<file path="src/rtl/bitsim_pkg.sv">
// Shared types for the bit-serial PE index path: mask/index widths and rebuilder states.
package bitsim_pkg;

  localparam int MASK_W = 16;
  localparam int IDX_W  = 4;

  typedef enum logic [1:0] {
    IDLE  = 2'd0,
    ACCUM = 2'd1,
    HOLD  = 2'd2
  } rebuild_state_t;

  typedef logic [MASK_W-1:0] mask_t;
  typedef logic [IDX_W-1:0]  idx_t;

endpackage

</file>
<file path="src/rtl/bitmask_rebuilder_pdecoder.sv">
// pdecoder_4to16: index-to-onehot decoder, MSB-first (idx 0 -> bit WIDTH-1), inverse of the priority encoder.
module pdecoder_4to16 #(
  parameter  int WIDTH = 16,
  localparam int IDX_W = $clog2(WIDTH)
) (
  input  logic [IDX_W-1:0] idx,
  output logic [WIDTH-1:0] onehot
);

  localparam logic [IDX_W-1:0] MAX_IDX = IDX_W'(WIDTH - 1);

  logic [IDX_W-1:0] bit_sel_s;

  assign bit_sel_s = MAX_IDX - idx;

  // Single set bit at the mirrored position.
  always_comb begin
    onehot            = '0;
    onehot[bit_sel_s] = 1'b1;
  end

endmodule

</file>
<file path="src/rtl/bitmask_rebuilder.sv">
// bitmask_rebuilder: rebuilds a bitmask and its popcount from an MSB-first index stream.
// Optional index-ordering check and out_err reporting: define BITMASK_REBUILDER_ORDER_CHECK_EN.
module bitmask_rebuilder #(
  parameter  int WIDTH = 16,
  localparam int IDX_W = $clog2(WIDTH)
) (
  input  logic             clk,
  input  logic             rst_n,
  input  logic             in_valid,
  output logic             in_ready,
  input  logic [IDX_W-1:0] in_idx,
  input  logic             in_zero,
  input  logic             in_last,
  output logic             out_valid,
  input  logic             out_ready,
  output logic [WIDTH-1:0] out_mask,
  output logic [IDX_W:0]   out_count,
  output logic             out_err
);

  import bitsim_pkg::*;

  localparam int CNT_W = IDX_W + 1;

  rebuild_state_t   state_q, state_d;
  logic [WIDTH-1:0] acc_mask_q, acc_mask_d;
  logic [CNT_W-1:0] acc_count_q, acc_count_d;
  logic             err_acc_q, err_acc_d;
  logic             in_ready_q, in_ready_d;
  logic             out_valid_q, out_valid_d;
  logic [WIDTH-1:0] out_mask_q, out_mask_d;
  logic [CNT_W-1:0] out_count_q, out_count_d;
  logic             out_err_q, out_err_d;

  logic [WIDTH-1:0] dec_onehot_s;
  logic             beat_s;
  logic             zero_bad_s;
  logic             err_beat_s;
  logic [WIDTH-1:0] base_mask_s;
  logic [CNT_W-1:0] base_count_s;
  logic             base_err_s;
  logic [WIDTH-1:0] new_mask_s;
  logic [CNT_W-1:0] new_count_s;
  logic             new_err_s;

  pdecoder_4to16 #(.WIDTH(WIDTH)) u_dec (
    .idx    (in_idx),
    .onehot (dec_onehot_s)
  );

  assign beat_s = in_valid && in_ready_q;
  // Only a lone first-and-last beat may carry in_zero; any other zero beat is ignored.
  assign zero_bad_s = in_zero && !((state_q == IDLE) && in_last);

`ifdef BITMASK_REBUILDER_ORDER_CHECK_EN
  logic [IDX_W-1:0] last_idx_q, last_idx_d;
  logic             order_bad_s;

  // acc_count_q != 0 means an earlier index of this mask exists to compare against.
  assign order_bad_s = !in_zero && (state_q == ACCUM) && (acc_count_q != '0) &&
                       (in_idx <= last_idx_q);
  assign err_beat_s  = order_bad_s || zero_bad_s;

  // Remember the most recent real index of the mask being built.
  always_comb begin
    last_idx_d = last_idx_q;
    if (beat_s && !in_zero && (state_q != HOLD)) begin
      last_idx_d = in_idx;
    end else begin
      last_idx_d = last_idx_q;
    end
  end

  // Last-index register.
  always_ff @(posedge clk or negedge rst_n) begin
    if (!rst_n) begin
      last_idx_q <= '0;
    end else begin
      last_idx_q <= last_idx_d;
    end
  end
`else
  assign err_beat_s = 1'b0;
`endif

  // Merge the current beat into a fresh or ongoing accumulation.
  always_comb begin
    base_mask_s  = (state_q == IDLE) ? '0   : acc_mask_q;
    base_count_s = (state_q == IDLE) ? '0   : acc_count_q;
    base_err_s   = (state_q == IDLE) ? 1'b0 : err_acc_q;
    if (in_zero) begin
      new_mask_s  = base_mask_s;
      new_count_s = base_count_s;
    end else begin
      new_mask_s  = base_mask_s | dec_onehot_s;
      new_count_s = base_count_s + CNT_W'(((base_mask_s & dec_onehot_s) == '0) ? 1'b1 : 1'b0);
    end
    new_err_s = base_err_s | err_beat_s;
  end

  // Next-state logic for the accumulate / hold sequence.
  always_comb begin
    state_d     = state_q;
    acc_mask_d  = acc_mask_q;
    acc_count_d = acc_count_q;
    err_acc_d   = err_acc_q;
    out_valid_d = out_valid_q;
    out_mask_d  = out_mask_q;
    out_count_d = out_count_q;
    out_err_d   = out_err_q;
    case (state_q)
      IDLE, ACCUM: begin
        if (beat_s) begin
          acc_mask_d  = new_mask_s;
          acc_count_d = new_count_s;
          err_acc_d   = new_err_s;
          if (in_last) begin
            state_d     = HOLD;
            out_valid_d = 1'b1;
            out_mask_d  = new_mask_s;
            out_count_d = new_count_s;
            out_err_d   = new_err_s;
          end else begin
            state_d = ACCUM;
          end
        end else begin
          state_d = state_q;
        end
      end
      HOLD: begin
        if (out_ready) begin
          state_d     = IDLE;
          out_valid_d = 1'b0;
          acc_mask_d  = '0;
          acc_count_d = '0;
          err_acc_d   = 1'b0;
        end else begin
          state_d = HOLD;
        end
      end
      default: begin
        state_d     = IDLE;
        out_valid_d = 1'b0;
        acc_mask_d  = '0;
        acc_count_d = '0;
        err_acc_d   = 1'b0;
      end
    endcase
    in_ready_d = (state_d != HOLD);
  end

  // State, accumulator and output registers.
  always_ff @(posedge clk or negedge rst_n) begin
    if (!rst_n) begin
      state_q     <= IDLE;
      acc_mask_q  <= '0;
      acc_count_q <= '0;
      err_acc_q   <= 1'b0;
      in_ready_q  <= 1'b0;
      out_valid_q <= 1'b0;
      out_mask_q  <= '0;
      out_count_q <= '0;
      out_err_q   <= 1'b0;
    end else begin
      state_q     <= state_d;
      acc_mask_q  <= acc_mask_d;
      acc_count_q <= acc_count_d;
      err_acc_q   <= err_acc_d;
      in_ready_q  <= in_ready_d;
      out_valid_q <= out_valid_d;
      out_mask_q  <= out_mask_d;
      out_count_q <= out_count_d;
      out_err_q   <= out_err_d;
    end
  end

  assign in_ready  = in_ready_q;
  assign out_valid = out_valid_q;
  assign out_mask  = out_mask_q;
  assign out_count = out_count_q;
  assign out_err   = out_err_q;

endmodule

</file>
<file path="config.mk">
export PLATFORM = ihp-sg13g2
export DESIGN_NAME = bitmask_rebuilder
export DESIGN_NICKNAME = d
export VERILOG_FILES = /design/src/rtl/bitsim_pkg.sv /design/src/rtl/bitmask_rebuilder_pdecoder.sv /design/src/rtl/bitmask_rebuilder.sv
export SDC_FILE = /design/constraint.sdc
export NUM_CORES = 1
export LEC_CHECK = 0
export BUFFER_PORTS_ARGS = -buffer_cell sg13g2_buf_4
export CORE_MARGIN = 17
export CORE_UTILIZATION = 42
export CTS_BUF_LIST = sg13g2_buf_16
export DETAILED_ROUTE_END_ITERATION = 6
export GPL_ROUTABILITY_DRIVEN = 0
export SYNTH_ARGS = -nofsm -noshare
export SYNTH_HDL_FRONTEND = slang
export SYNTH_HIERARCHICAL = 1
export SYNTH_SLANG_ARGS = --single-unit
</file>
<file path="constraint.sdc">
create_clock -name clk -period 1.65 [get_ports clk]
set_input_delay 0.33 -clock clk [delete_from_list [all_inputs] [get_ports clk]]
set_output_delay 0.33 -clock clk [all_outputs]
set_load 0.05 [all_outputs]
</file>
==> results of run 1 <==
[report_power, final]
part / internal (µW) / switching, µW
Clock: 791 / 336
Combinational: 291 / 513
Sequential: 1840 / 86.0
[worst paths after layout]
path / startpoint / end / slack [ps] / cells past startpoint
worst max-delay path: in_idx[2] / out_count[3] / 240 / 9
worst max register to register: state_q[1] / out_mask[3] / 430 / 6
max in group asynchronous: rst_n / out_mask[3] / 800 / 3
worst min register to register: err_acc_q / err_acc_q / 270 / 1
worst min-delay path: err_acc_q / err_acc_q / 270 / 1
min in group asynchronous: rst_n / out_mask[15] / 380 / 1
[sequential cells by signal, indices dropped and copies added, names as in the netlist]
name         count
out_valid        1
in_ready         1
out_err          1
acc_count_q      5
out_mask        16
state_q          2
err_acc_q        1
acc_mask_q      16
out_count        5
[routing by layer]
metal | vias up | track usage [%]
Metal1 | 1024 | -
Metal2 | 863 | 15.8
Metal5 | - | 0
Metal3 | 29 | 9.47
Metal4 | 0 | 0
[synth_stat cells]
library cell	number
and4_1	1
dfrbpq_1	48
buf_2	3
inv_1	23
nor2b_2	1
xor2_1	1
nor2b_1	1
nand3_1	7
a21oi_1	19
nor2_1	30
and3_1	1
nor3_2	4
nand2_1	11
or4_1	1
nor3_1	5
nand3b_1	7
nand2b_1	2
mux2_2	1
o21ai_1	8
xnor2_1	2
nand2b_2	4
nor4_2	2
and2_1	2
or2_1	3
buf_1	9
a21o_1	3
nand4_1	3
a22oi_1	41
nor4_1	1
nand2_2	2
[cell families after synthesis]
kind of cell | synth area share, %
simple gates | 20.3
mux | 0.473
buf+inv | 5.17
compound gates | 17.3
flops | 55.8
xor+xnor | 1.03
[area by class of cell]
class / count / area [µm²]
inverter: 23 / 125
sequential: 48 / 2350
fill: 549 / 4600
timing repair buffer: 60 / 684
clock buffer: 9 / 408
multi-input combinational: 163 / 1650
[through the flow]
| step | hold slack, ps | std cells | util (%) | power [µW] |
|---|---|---|---|---|
| after floorplan | 255 | 246 | - | 2430 |
| after global placement | 269 | 294 | 49.0 | 2740 |
| after detailed placement | 267 | 294 | 49.0 | 2750 |
| after CTS | 273 | 303 | 53.2 | 3900 |
| after global routing | 289 | 303 | 53.2 | 3990 |
| final | 269 | 303 | 53.2 | 3860 |
[worst max-delay path, cell delays in order]
cell,delay (ps)
buf_4,90
nand2b_2,110
nor2_1,70
a22oi_1,120
nand4_1,150
buf_2,140
nor3_1,200
xor2_1,160
a21oi_1,70
[cell usage in the layout (no fill, tap or decap)]
cell / n
and3_1: 1
a22oi_1: 41
a21oi_1: 19
nand2b_1: 2
nor2_1: 30
or4_1: 1
nand4_1: 3
nand2_2: 2
and2_1: 2
nor4_1: 1
nand3_1: 7
buf_1: 22
xor2_1: 1
or2_1: 3
nand2b_2: 4
a21o_1: 3
mux2_2: 1
nor3_2: 4
nor2b_2: 1
xnor2_1: 2
nand3b_1: 7
nor3_1: 5
inv_1: 23
buf_2: 5
nor4_2: 2
o21ai_1: 8
buf_16: 9
and4_1: 1
buf_4: 33
dfrbpq_1: 48
nor2b_1: 1
nand2_1: 11
==> results.cfg, run 1 <==
[drt]
wl_metal3_mm = 3.26
dr.pass1.iters = 4
routed_wirelength_mm = 7.66
wl_per_cell_um = 25.3
vias = 1916
metal4WireLength_um = 122
drc_errors = 0
drt_iter0_drc = 83
top_layer = Metal4
wl_metal2_mm = 4.27
ant_nets = 0
vias_per_cell = 6.32

[placement]
portBuffers = 33
dp_hpwl_mm = 5.86
place_area_mm2 = 0.00481
dp_slack_ps = 97.1

[critical_path]
startpoint_type = primary input
crit_type = in -> reg
path_max_fanout = 7
crit_required_ps = 1690
cp-end-kind = register
crit_arrival_ps = 1450

[power]
ir_drop_uv = 5560
powerDensity_mw_per_mm2 = 740
p_leak_uw = 0.320

[clock_tree]
cts.clk_slew.worst_paths_ps = 20
cts_max_path_buffers = 2
clock_latency_ps = 160
cts-root-buf = buf_16
tritoncts = done
cts_buffers = 9
cts_setup_buffers = 0
ctsHoldBuffers = 0
h-tree-depth = 3
clock-sinks = 48
cts_resized = 0

[cells_and_area]
drive_above_1_share_pct = 20.1
areaGrowthSynthToFinish_pct = 23.7
n_antenna_cell = 0
fin_area_mm2 = 0.00522
nNetsFinal = 315

[timing]
min_period_ps = 1410
max_slew_margin_pct = 89.6
setup_viol = 0
tightest_slew_ps = 260
setup_slack_ps = 239
setup_tns_ps = 0
final_hold_viol_count = 0
drv_fanout = 0
fin_worst_skew_ps = 1.89
drv_slew = 0
fin_crit_sh_pct = 85.5
rsz0062_at_grt = false
max_freq_mhz = 709

[global_route]
grt_max_degree = 9
grt_usage_pct = 6.13
grt_remaining_overflow = 0
grt_pass1_wl_mm = 12.3
grt_pass1_vias = 2028
antenna_found_initial = 0

[floorplan]
core.rowCount = 26
die_width_um = 134
die_h_um = 134
die-area_mm2 = 0.0180
ioPinCount = 34
start_util_pct = 43.0
fp.coreArea_mm2 = 0.00981
nWellTaps = 0

[synthesis]
synth_cell_type_count = 30
synth_top_area_share_pct = 55.8
syn_avg_cell_area_um2 = 17.1
yosysTopAreaCell = dfrbpq_1
ys_seq_area_share_pct = 55.8
syn_area_mm2 = 0.00422
ys_warn_count = 4
synthTopCellsByArea = dfrbpq_1, a22oi_1, nor2_1, a21oi_1, inv_1
synth_nets = 256
synth_seq_cells = 48
synth_cells = 246

[job]
maxCapViolCount = 0

[hold_path]
hp-class = reg -> reg

[outcome]
status = finished clean
(Power assumes the default switching activity.)
==> run 2, diff against run 1 <==
CAP_MARGIN = 20   (was not set)
CORE_ASPECT_RATIO = 1.4   (was not set)
==> run 2 against run 1 <==
- clock-buffer cell count stayed put
- total power hardly changed
- first-iteration DRC count grew 14%
- via count increased by 3.3%
- non-clock buffer count increased by 5
- die area grew 0.53%
- maximum frequency decreased by 2.6%
- routed wire length is 2.1% higher
- critical endpoint unchanged
- largest power group unchanged
==> results.cfg, run 2 (synthesis results as in run 1) <==
[timing]
fin_crit_sh_pct = 87.8
drv_slew = 0
setup_tns_ps = 0
hold_slack_ps = 271
fin_worst_skew_ps = 3.07
tightest_slew_ps = 256
max_slew_margin_pct = 89.8
max_freq_mhz = 691
setup_viol = 0
final_hold_viol_count = 0
drv_fanout = 0
rsz0062_at_grt = false
setup_slack_ps = 202
min_period_ps = 1450

[clock_tree]
clock-sinks = 48
cts-root-buf = buf_16
h-tree-depth = 3
cts_resized = 0
cts_buffers = 9
cts.clk_slew.worst_paths_ps = 20
cts_max_path_buffers = 2
tritoncts = done
cts_setup_buffers = 0
ctsHoldBuffers = 0
clock_latency_ps = 160

[power]
p_seq_share_pct = 49.9
sw_frac_of_total_pct = 24.3
powerDensity_mw_per_mm2 = 737
clock_power_share_pct = 29.3
p_sw_uw = 938
ir_drop_uv = 10300
comb_power_share_pct = 20.8
p_leak_uw = 0.302
p_int_uw = 2930

[placement]
dp_hpwl_mm = 6.12
place_area_mm2 = 0.00484
dp_slack_ps = 51.3
portBuffers = 33

[critical_path]
crit_family = simple AND/OR/NAND/NOR gates
cp-end-kind = register
startpoint_type = primary input
crit_type = in -> reg
critPathMaxStageDelay_ps = 240
crit_slowest_cell = nor3_1
crit_path_cell_trace = buf_4 -> nand2b_2 -> nor2_1 -> a22oi_1 -> nand4_1 -> buf_1 -> nor3_1 -> xor2_1 -> a21oi_1
path_max_fanout = 7
crit_buf_inv = 2
crit_required_ps = 1680
crit_arrival_ps = 1480

[floorplan]
die_h_um = 153
core.rowCount = 30
nWellTaps = 0
die_width_um = 119
ioPinCount = 34
start_util_pct = 44.3
fp.coreArea_mm2 = 0.00953
die-area_mm2 = 0.0181

[drt]
wl_per_cell_um = 25.4
vias_per_cell = 6.43
vias = 1980
drc_errors = 0
dr.pass1.iters = 4
ant_nets = 0
drt_iter0_drc = 95
routed_wirelength_mm = 7.81

[cells_and_area]
fin_area_mm2 = 0.00525
final_cell_mix = dfrbpq_1, a22oi_1, buf_4
nNetsFinal = 320
n_antenna_cell = 0
areaGrowthSynthToFinish_pct = 24.4
drive_above_1_share_pct = 18.5
final_core_util_pct = 55.1
layout_commonest_cell = dfrbpq_1

[global_route]
grt_pass1_wl_mm = 12.6
grt_remaining_overflow = 0
grt_pass1_vias = 1983
grt_usage_pct = 6.27
grt_max_degree = 9
antenna_found_initial = 0

[outcome]
status = finished clean

[hold_path]
hp-class = reg -> reg

[job]
maxCapViolCount = 0
## run 2: changes by cell type in the layout (fill, tap and decap cells not counted), sizes merged
cell	delta
buf	+5
## run 2: final timing paths
path / from / to / slack [ps] / depth (start not counted)
max: in_idx[2] / out_count[3] / 200 / 9
min: err_acc_q / err_acc_q / 270 / 1
max reg2reg: state_q[1] / out_count[3] / 390 / 5
min reg2reg: err_acc_q / err_acc_q / 270 / 1
max in group asynchronous: rst_n / out_mask[3] / 800 / 3
min in group asynchronous: rst_n / out_mask[13] / 360 / 1
## run 2: area by class of cell
cell class / count / area, µm²
Fill cell: 518 / 4280
Sequential cell: 48 / 2350
Multi-Input combinational cell: 163 / 1650
Timing Repair Buffer: 65 / 713
Clock buffer: 9 / 408
Inverter: 23 / 125
## run 2: power by group through the flow
stage	combinational (µW)	clock [µW]	sequential (µW)
after detailed placement	812	0	1940
after global placement	806	0	1940
after global routing	869	1190	1950
after floorplan	240	0	2190
after CTS	816	1150	1930
final	804	1130	1930
## run 2: per-stage QoR
stage	instances	power, µW
after CTS	308	3900
after global routing	308	4010
final	308	3860
after floorplan	246	2430
after global placement	299	2750
after detailed placement	299	2760
## run 2: layer usage
layer   global-route usage [%]  wire, µm  vias up
Metal1                       -         -     1040
Metal2                    17.2      4550      911
Metal3                    8.78      3150       29
Metal4                       0       114        0
Metal5                       0         0        -
## run 2: worst register-to-register path, stage by stage (launching register included)
cell and delay, ps:
dfrbpq_1 230, or2_1 200, nand4_1 210, nor3_1 260
xor2_1 160, a21oi_1 80
==> run 3, diff against run 2 <==
--- a/config.mk
+++ b/config.mk
@@ -10,8 +10,10 @@
 export CORE_ASPECT_RATIO = 1.4
 export CORE_MARGIN = 17
-export CORE_UTILIZATION = 42
+export CORE_UTILIZATION = 57
 export CTS_BUF_LIST = sg13g2_buf_16
 export DETAILED_ROUTE_END_ITERATION = 6
 export GPL_ROUTABILITY_DRIVEN = 0
+export GPL_TIMING_DRIVEN = 0
+export PLACE_DENSITY = 0.81
 export SYNTH_ARGS = -nofsm -noshare
 export SYNTH_HDL_FRONTEND = slang
==> constraint.sdc (replaced) <==
create_clock -name clk -period 1.65 [get_ports clk]
set_input_delay 0.33 -clock clk [delete_from_list [all_inputs] [get_ports clk]]
set_output_delay 0.33 -clock clk [all_outputs]
set_load 0.1 [all_outputs]
==> run 3 against run 2 <==
- clock power hardly changed
- combinational power grew 41%
- flip-flop and latch count unchanged
- setup slack lost 44 ps
- total power rose by 8.1%
- via count is 5.7% higher
- largest power group unchanged
- routed wire length rose by 5.9%
- clock skew barely moved
- global-route usage increased by 2.1 points
- highest routed layer unchanged
==> results.cfg, run 3 (synthesis results as in run 1) <==
[outcome]
status = finished clean

[global_route]
grt_max_degree = 9
grt_pass1_vias = 2039
grt_remaining_overflow = 0
grt_usage_pct = 8.32
antenna_found_initial = 0
grt_pass1_wl_mm = 13.0

[timing]
rsz0062_at_grt = false
max_slew_margin_pct = 88.2
min_period_ps = 1490
tightest_slew_ps = 295
drv_fanout = 0
final_hold_viol_count = 0
fin_crit_sh_pct = 90.4
fin_worst_skew_ps = 3.08
setup_viol = 0
max_freq_mhz = 670
setup_slack_ps = 158
drv_slew = 0
hold_slack_ps = 271

[clock_tree]
clock-sinks = 48
cts_buffers = 9
tritoncts = done
cts-root-buf = buf_16
cts_resized = 0
cts.clk_slew.worst_paths_ps = 20
clock_latency_ps = 160
h-tree-depth = 3
cts_max_path_buffers = 2

[drt]
drc_errors = 0
dr.pass1.iters = 4
vias = 2092
drt_iter0_drc = 174
wl_per_cell_um = 26.5
vias_per_cell = 6.71
routed_wirelength_mm = 8.27
ant_nets = 0

[power]
p_leak_uw = 0.148
sw_frac_of_total_pct = 29.6
p_sw_uw = 1240
powerDensity_mw_per_mm2 = 789
p_int_uw = 2940
comb_power_share_pct = 27.0
clock_power_share_pct = 26.8
p_seq_share_pct = 46.2
total_power_uw = 4180
ir_drop_uv = 8490

[floorplan]
die_h_um = 136
ioPinCount = 34
fp.coreArea_mm2 = 0.00708
die-area_mm2 = 0.0145
start_util_pct = 59.6
core.rowCount = 26
nWellTaps = 0
die_width_um = 107

[cells_and_area]
final_core_util_pct = 74.8
final_cell_mix = dfrbpq_1, a22oi_1, buf_4
nNetsFinal = 324
drive_above_1_share_pct = 19.6
layout_commonest_cell = dfrbpq_1
nFillCells = 318
layout.cells.non_filler = 312
areaGrowthSynthToFinish_pct = 25.5
n_antenna_cell = 0

[job]
maxCapViolCount = 0

[placement]
dp_hpwl_mm = 6.30
dp_slack_ps = -109
portBuffers = 33
dp.cells = 297

[critical_path]
crit_start = state_q[1]
crit_arrival_ps = 1520
path_max_fanout = 8
r2r-start = state_q[1]
cp-endpoint = out_mask[13]
regToRegEndpoint = out_mask[13]
cp-end-kind = register
rrSetupSlack_ps = 160
crit_type = reg -> reg
rr_worst_depth = 8
crit_required_ps = 1680
startpoint_type = register

[hold_path]
hp-class = reg -> reg
-- run 3: cell types whose count changed in the layout (fill, tap and decap cells not counted), sizes merged --
cell  delta
buf      +4
-- run 3: worst max-delay path, cell delays in order, from the launching register on --
cell	delay [ps]
dfrbpq_1	230
or2_1	110
buf_2	100
buf_1	120
buf_1	190
buf_1	160
buf_1	200
a22oi_1	130
a21oi_1	110
-- run 3: area by class of cell --
cell class | count | area, µm² | area share (%)
Sequential cell | 48 | 2350 | 44.4
Multi-Input combinational cell | 163 | 1650 | 31.1
Timing Repair Buffer | 57 | 668 | 12.6
Clock buffer | 9 | 408 | 7.71
Inverter | 23 | 125 | 2.37
Buffer | 12 | 92.5 | 1.75
-- run 3: power groups by stage --
| stage | combinational (µW) | sequential [µW] | clock (µW) |
|---|---|---|---|
| 2_1_floorplan | 241 | 2480 | 0 |
| 3_3_place_gp | 1090 | 1940 | 0 |
| 3_5_place_dp | 1120 | 1940 | 0 |
| 4_1_cts | 1130 | 1930 | 1130 |
| 5_1_grt | 1180 | 1950 | 1170 |
| 6_report | 1130 | 1930 | 1120 |
-- run 3: per-layer routing --
layer,track usage [%],vias up,wire length (µm)
Metal1,-,1052,-
Metal2,23.3,987,4760
Metal3,11.4,53,3270
Metal4,0,0,249
Metal5,0,-,0
-- run 3: how the worst min path moves through the flow --
| stage | from | end | cells past startpoint |
|---|---|---|---|
| finish | err_acc_q | err_acc_q | 1 |
| global route | err_acc_q | err_acc_q | 1 |
| CTS | err_acc_q | err_acc_q | 1 |
| detailed placement | err_acc_q | err_acc_q | 1 |
| global placement | err_acc_q | err_acc_q | 1 |
| floorplan | err_acc_q | err_acc_q | 1 |
-- run 3: per-stage QoR --
stage	setup TNS, ps	cell area, µm²
2_1_floorplan	0	4220
3_3_place_gp	-236	4700
3_5_place_dp	-345	4830
4_1_cts	0	5230
5_1_grt	0	5290
6_report	0	5290
-- run 3: what timing repair did --
item | in CTS | in global routing
hold buffers | 0 | 0
setup buffers | 0 | 6
setup endpoints to repair | 0 | 3
